### src/rtl/hdmi_pkg.sv
// Shared constants and types for the HDMI pixel filter output path.
package hdmi_pkg;

   localparam int PIX_W   = 8;
   localparam int P_W     = 48;
   localparam int PIX_MAX = 255;

   // Video sample carried alongside the filter: raw pixel plus syncs.
   typedef struct packed {
      logic [PIX_W-1:0] pix;
      logic             de;
      logic             hs;
      logic             vs;
   } vid_t;

endpackage

### src/rtl/sig_delay.sv
// Fixed-depth register shift line with synchronous reset.
module sig_delay #(
   parameter int WIDTH = 1,
   parameter int DEPTH = 1
) (
   input  logic             clk,
   input  logic             rst,
   input  logic [WIDTH-1:0] d,
   output logic [WIDTH-1:0] q
);

   logic [WIDTH-1:0] line [DEPTH];

   // Shift d through DEPTH registers; reset clears every stage.
   always_ff @(posedge clk) begin
      if (rst) begin
         for (int i = 0; i < DEPTH; i++) line[i] <= '0;
      end else begin
         line[0] <= d;
         for (int i = 1; i < DEPTH; i++) line[i] <= line[i-1];
      end
   end

   assign q = line[DEPTH-1];

endmodule

### src/rtl/fir_out_rnd_sat.sv
// FIR output stage: round/rescale the 48-bit cascade result, clamp it to an
// 8-bit pixel, re-align video controls, frame-synchronous bypass and a
// per-frame saturated-pixel counter.
module fir_out_rnd_sat
   import hdmi_pkg::*;
#(
   parameter int FILT_LAT  = 4,
   parameter int FRAC_BITS = 16,
   parameter int CNT_W     = 24
) (
   input  logic               clk,
   input  logic               rst,
   input  logic [PIX_W-1:0]   pix_in,
   input  logic               de_in,
   input  logic               hs_in,
   input  logic               vs_in,
   input  logic [P_W-1:0]     p,
   input  logic               bypass,
   output logic [PIX_W-1:0]   pix_out,
   output logic               de_out,
   output logic               hs_out,
   output logic               vs_out,
   output logic               sat_out,
   output logic [CNT_W-1:0]   sat_cnt
);

   // One extra bit so adding the rounding half can never overflow.
   localparam int S_W = P_W + 1;
   localparam logic signed [S_W-1:0] HALF = {{(S_W-1){1'b0}}, 1'b1} << (FRAC_BITS-1);
   localparam logic [CNT_W-1:0] CNT_MAX = '1;

   vid_t vid_in;
   vid_t vid_d;

   logic signed [S_W-1:0] s1;
   logic signed [S_W-1:0] q;
   logic [PIX_W-1:0]      pix_c;
   logic                  sat_c;
   logic [PIX_W-1:0]      pix_f;
   logic                  sat_f;

   logic                  bypass_act;
   logic                  vs_prev;
   logic                  vs_rise;
   logic                  cnt_inc;
   logic [CNT_W-1:0]      cnt;
   logic [CNT_W-1:0]      cnt_next;

   // Controls and raw pixel ride the filter latency plus the two rounding stages.
   assign vid_in = {pix_in, de_in, hs_in, vs_in};

   sig_delay #(
      .WIDTH ($bits(vid_t)),
      .DEPTH (FILT_LAT + 2)
   ) u_vid_dly (
      .clk (clk),
      .rst (rst),
      .d   (vid_in),
      .q   (vid_d)
   );

   // Stage 1: add half an LSB of the output scale (round half toward +inf).
   always_ff @(posedge clk) begin
      if (rst) s1 <= '0;
      else     s1 <= $signed({p[P_W-1], p}) + HALF;
   end

   // Rescale and clamp the rounded value to the pixel range.
   always_comb begin
      q     = s1 >>> FRAC_BITS;
      pix_c = q[PIX_W-1:0];
      sat_c = 1'b0;
      if (q[S_W-1]) begin
         pix_c = '0;
         sat_c = 1'b1;
      end else if (|q[S_W-2:PIX_W]) begin
         pix_c = PIX_W'(PIX_MAX);
         sat_c = 1'b1;
      end
   end

   // Stage 2: register the clamped pixel and its saturation flag.
   always_ff @(posedge clk) begin
      if (rst) begin
         pix_f <= '0;
         sat_f <= 1'b0;
      end else begin
         pix_f <= pix_c;
         sat_f <= sat_c;
      end
   end

   // Output selection; bypass never reports saturation.
   always_comb begin
      pix_out = bypass_act ? vid_d.pix : pix_f;
      sat_out = sat_f & ~bypass_act;
      de_out  = vid_d.de;
      hs_out  = vid_d.hs;
      vs_out  = vid_d.vs;
   end

   // Frame start is the rising edge of the aligned vsync.
   assign vs_rise = vid_d.vs & ~vs_prev;
   assign cnt_inc = de_out & sat_out;

   // Sticky increment: the counter holds at all-ones instead of wrapping.
   always_comb begin
      cnt_next = cnt;
      if (cnt_inc && (cnt != CNT_MAX)) cnt_next = cnt + 1'b1;
   end

   // Frame bookkeeping: latch bypass and publish the count on each frame start;
   // a saturated pixel on the edge cycle still belongs to the closing frame.
   always_ff @(posedge clk) begin
      if (rst) begin
         vs_prev    <= 1'b0;
         bypass_act <= 1'b0;
         cnt        <= '0;
         sat_cnt    <= '0;
      end else begin
         vs_prev <= vid_d.vs;
         if (vs_rise) begin
            sat_cnt    <= cnt_next;
            cnt        <= '0;
            bypass_act <= bypass;
         end else begin
            cnt <= cnt_next;
         end
      end
   end

endmodule

### config.mk
export PLATFORM = ihp-sg13g2
export DESIGN_NAME = fir_out_rnd_sat
export DESIGN_NICKNAME = d
export VERILOG_FILES = /design/src/rtl/hdmi_pkg.sv /design/src/rtl/sig_delay.sv /design/src/rtl/fir_out_rnd_sat.sv
export SDC_FILE = /design/constraint.sdc
export NUM_CORES = 1
export LEC_CHECK = 0
export BUFFER_PORTS_ARGS = -buffer_cell sg13g2_buf_2
export CORE_MARGIN = 22
export CORE_UTILIZATION = 51
export DETAILED_ROUTE_END_ITERATION = 6
export PLACE_DENSITY = 0.81
export REMOVE_ABC_BUFFERS = 1
export SETUP_SLACK_MARGIN = 0.15
export SLEW_MARGIN = 40
export SYNTH_ARGS = -nofsm -noshare
export SYNTH_HDL_FRONTEND = slang
export SYNTH_SLANG_ARGS = --single-unit
### constraint.sdc
create_clock -name clk -period 1.14 [get_ports clk]
set_input_delay 0.114 -clock clk [delete_from_list [all_inputs] [get_ports clk]]
set_output_delay 0.114 -clock clk [all_outputs]
set_load 0.05 [all_outputs]
==> impl_metrics.json <==
{
  "pin_count": 98,
  "cts_buffer_depth": 3,
  "clock_power_share": 0.420,
  "vias_per_cell": 5.07,
  "place_ws_ns": -0.122,
  "synth_area_per_cell_um2": 19.4,
  "syn_to_final_growth_pct": 42.6,
  "cts_tree": "built",
  "die_x_um": 200,
  "cts_root_buf": "buf_8",
  "drtAntennaViolNets": 0,
  "antenna_cells": 0,
  "fp.dieH_um": 200,
  "cp.required_ns": 1.38,
  "grt_pass1_vias": 5510,
  "ys.flop_type": "dfrbpq_1",
  "rows": 41,
  "pwr-share-seq": 0.542,
  "synth_commonest_cells": "dfrbpq_1, nor2b_1, nor2_1",
  "synth_area_mm2": 0.0124,
  "gr-usage-all-layers": 0.0769,
  "critPathKind": "register to register",
  "synth_cell_type_count": 32,
  "fmaxAchievable_ghz": 0.787,
  "p_int_mw": 12.1,
  "numCtsBuffers": 49,
  "drc": 0,
  "rsz0062_at_grt": "true",
  "firstDrtPassIters": 4,
  "grt_max_degree": 17,
  "period_minus_slack_ns": 1.27,
  "start_util": 0.513,
  "synth_largest_area_cell": "dfrbpq_1",
  "worst_pin_slew_ns": 0.208,
  "die_area_mm2": 0.0399,
  "power.leakage_nw": 557,
  "hold_class": "input port to register",
  "drive_gt1_frac": 0.185,
  "antenna_found_initial": 0,
  "maxCapViolations": 0,
  "holdWs_ns": 0.0243,
  "wire_per_inst_um": 20.9,
  "slew_headroom": 0.917,
  "netlist.area_leader.share": 0.626,
  "p_switching_mw": 2.08,
  "h-tree-depth": 5,
  "grt_overflow": 0,
  "nFillCells": 946,
  "failed_checks": "fanout limit, setup timing",
  "wirelength_um": 22400,
  "fanout_violations": 1,
  "port-buffer-count": 82,
  "cellPowerDensity_mw_per_mm2": 802,
  "yosys_register_bits": 158,
  "gp_routability_congestion": 0.539,
  "status": "finished with violations",
  "crit_arrival_ns": 1.51,
  "comb_power_share": 0.038,
  "synth_cells": 639,
  "grt_pass1_wl_um": 35200,
  "clock_latency_ns": 0.37,
  "dp.cells": 959,
  "start_kind": "register",
  "fin_util": 0.732,
  "period_share": 1.11,
  "dr.first_iter.drc_count": 257,
  "yosysMostFrequentCell": "dfrbpq_1",
  "taps": 0,
  "vias": 5447,
  "cp_max_fo": 7,
  "synth-seq-area-share": 0.626,
  "synthTopCellsByArea": "dfrbpq_1, nor2b_1, nor2_1, xor2_1, o21ai_1",
  "finalSetupViolCount": 45,
  "core_mm2": 0.0241,
  "nets": 1136,
  "finalWorstSetupSlack_ns": -0.130,
  "finalHoldViolations": 0,
  "final_cell_count_no_fill": 1074,
  "vdd.ir_drop.worst_uv": 8230,
  "yosysWarnings": 1,
  "clkSinkCount": 158,
  "worstSetupEndpointType": "register",
  "clkSlewWorstSetupHoldPaths_ns": 0.02,
  "slew_viol_final": 0,
  "fin_worst_skew_ns": 0.00768,
  "switching_share": 0.147,
  "dp_hpwl_um": 15600
}
## through the flow
stage          power, mW  setup TNS, ns  cell area [µm²]
2_1_floorplan       7.94         -13.82            13100
3_3_place_gp        8.13          -1.71            14900
3_5_place_dp        8.14          -3.35            14900
4_1_cts             14.2          -1.30            17400
5_1_grt             14.5          -6.78            17600
6_report            14.2          -2.44            17600
## sequential cells by signal, indices dropped and copies added (netlist names)
name,cells
cnt,24
vs_prev,1
u_vid_dly.line,66
sat_f,1
pix_f,8
s1,33
sat_cnt,24
bypass_act,1
## logic make-up (layout without fill, tap and decap cells)
kind of cell / after synthesis / after routing / share of synthesized area
AO/OA/AOI/OAI: 71 / 71 / 0.0562
XOR/XNOR: 38 / 38 / 0.0446
buffers and inverters: 69 / 347 / 0.0405
flip-flops: 158 / 158 / 0.626
multiplexers: 12 / 12 / 0.0176
other: 1 / 158 / 0.000587
AND/OR/NAND/NOR: 290 / 290 / 0.215
## placed cells by master, fill, tap and decap left out, drive strengths merged, types with 12 or more instances in the layout
cell type    instances
a21oi               21
buf                280
dfrbpq             158
dlygate4sd3         39
inv                 28
mux2                12
nand2               42
nand3               22
nand4               27
nor2                63
nor2b               73
nor4                17
o21ai               41
tiehi              158
xor2                27
## final timing paths
path / from / endpoint / slack (ns) / cells past startpoint
max: cnt[7] / cnt[14] / -0.13 / 8
min reg2reg: u_vid_dly.line[0][7] / u_vid_dly.line[1][7] / 0.25 / 1
max reg2reg: cnt[7] / cnt[14] / -0.13 / 8
min: p[20] / s1[20] / 0.02 / 4
## power by group through the flow
| stage | Sequential, mW | Clock [mW] | Combinational [mW] |
|---|---|---|---|
| final | 7.67 | 5.94 | 0.543 |
| after global routing | 7.67 | 6.27 | 0.597 |
| after CTS | 7.67 | 6.02 | 0.518 |
| after detailed placement | 7.73 | 0 | 0.410 |
| after global placement | 7.73 | 0 | 0.401 |
| after floorplan | 7.72 | 0 | 0.215 |
## area by class of cell
type                    instances  area (µm²)  area share
repair buffers                270        2840       0.161
inverters                      26         142     0.00802
clock inverters                 2        10.9    0.000617
flip-flops and latches        158        7750       0.439
clock buffers                  49        1500      0.0853
multi-input cells             411        4240       0.240
tie cells                     158        1150      0.0650
## critical path, cell delays in order (launching register included)
cell and delay [ns]:
dfrbpq_1 0.19, nand4_1 0.17, buf_1 0.14, nor2_2 0.07, nand4_1 0.18, buf_8 0.13, buf_2 0.08, or3_1 0.13
a21oi_2 0.06
## routing by layer
layer   vias to the layer above  global-route usage  wire (µm)
Metal5                        -                   0          0
Metal2                     2291               0.213      12800
Metal1                     2977                   -          -
Metal3                      179               0.107       8550
Metal4                        0            0.000339       1030
## repair_timing
item / 4_1_cts / 5_1_grt
setup buffers: 14 / 11
gates resized for setup: 42 / 27
endpoints found under the setup margin: 65 / 75
pin swaps: 32 / 43
hold buffers: 39 / 0
endpoints found under the hold margin: 34 / 0
No activity file was read; power rests on OpenSTA's default activity.
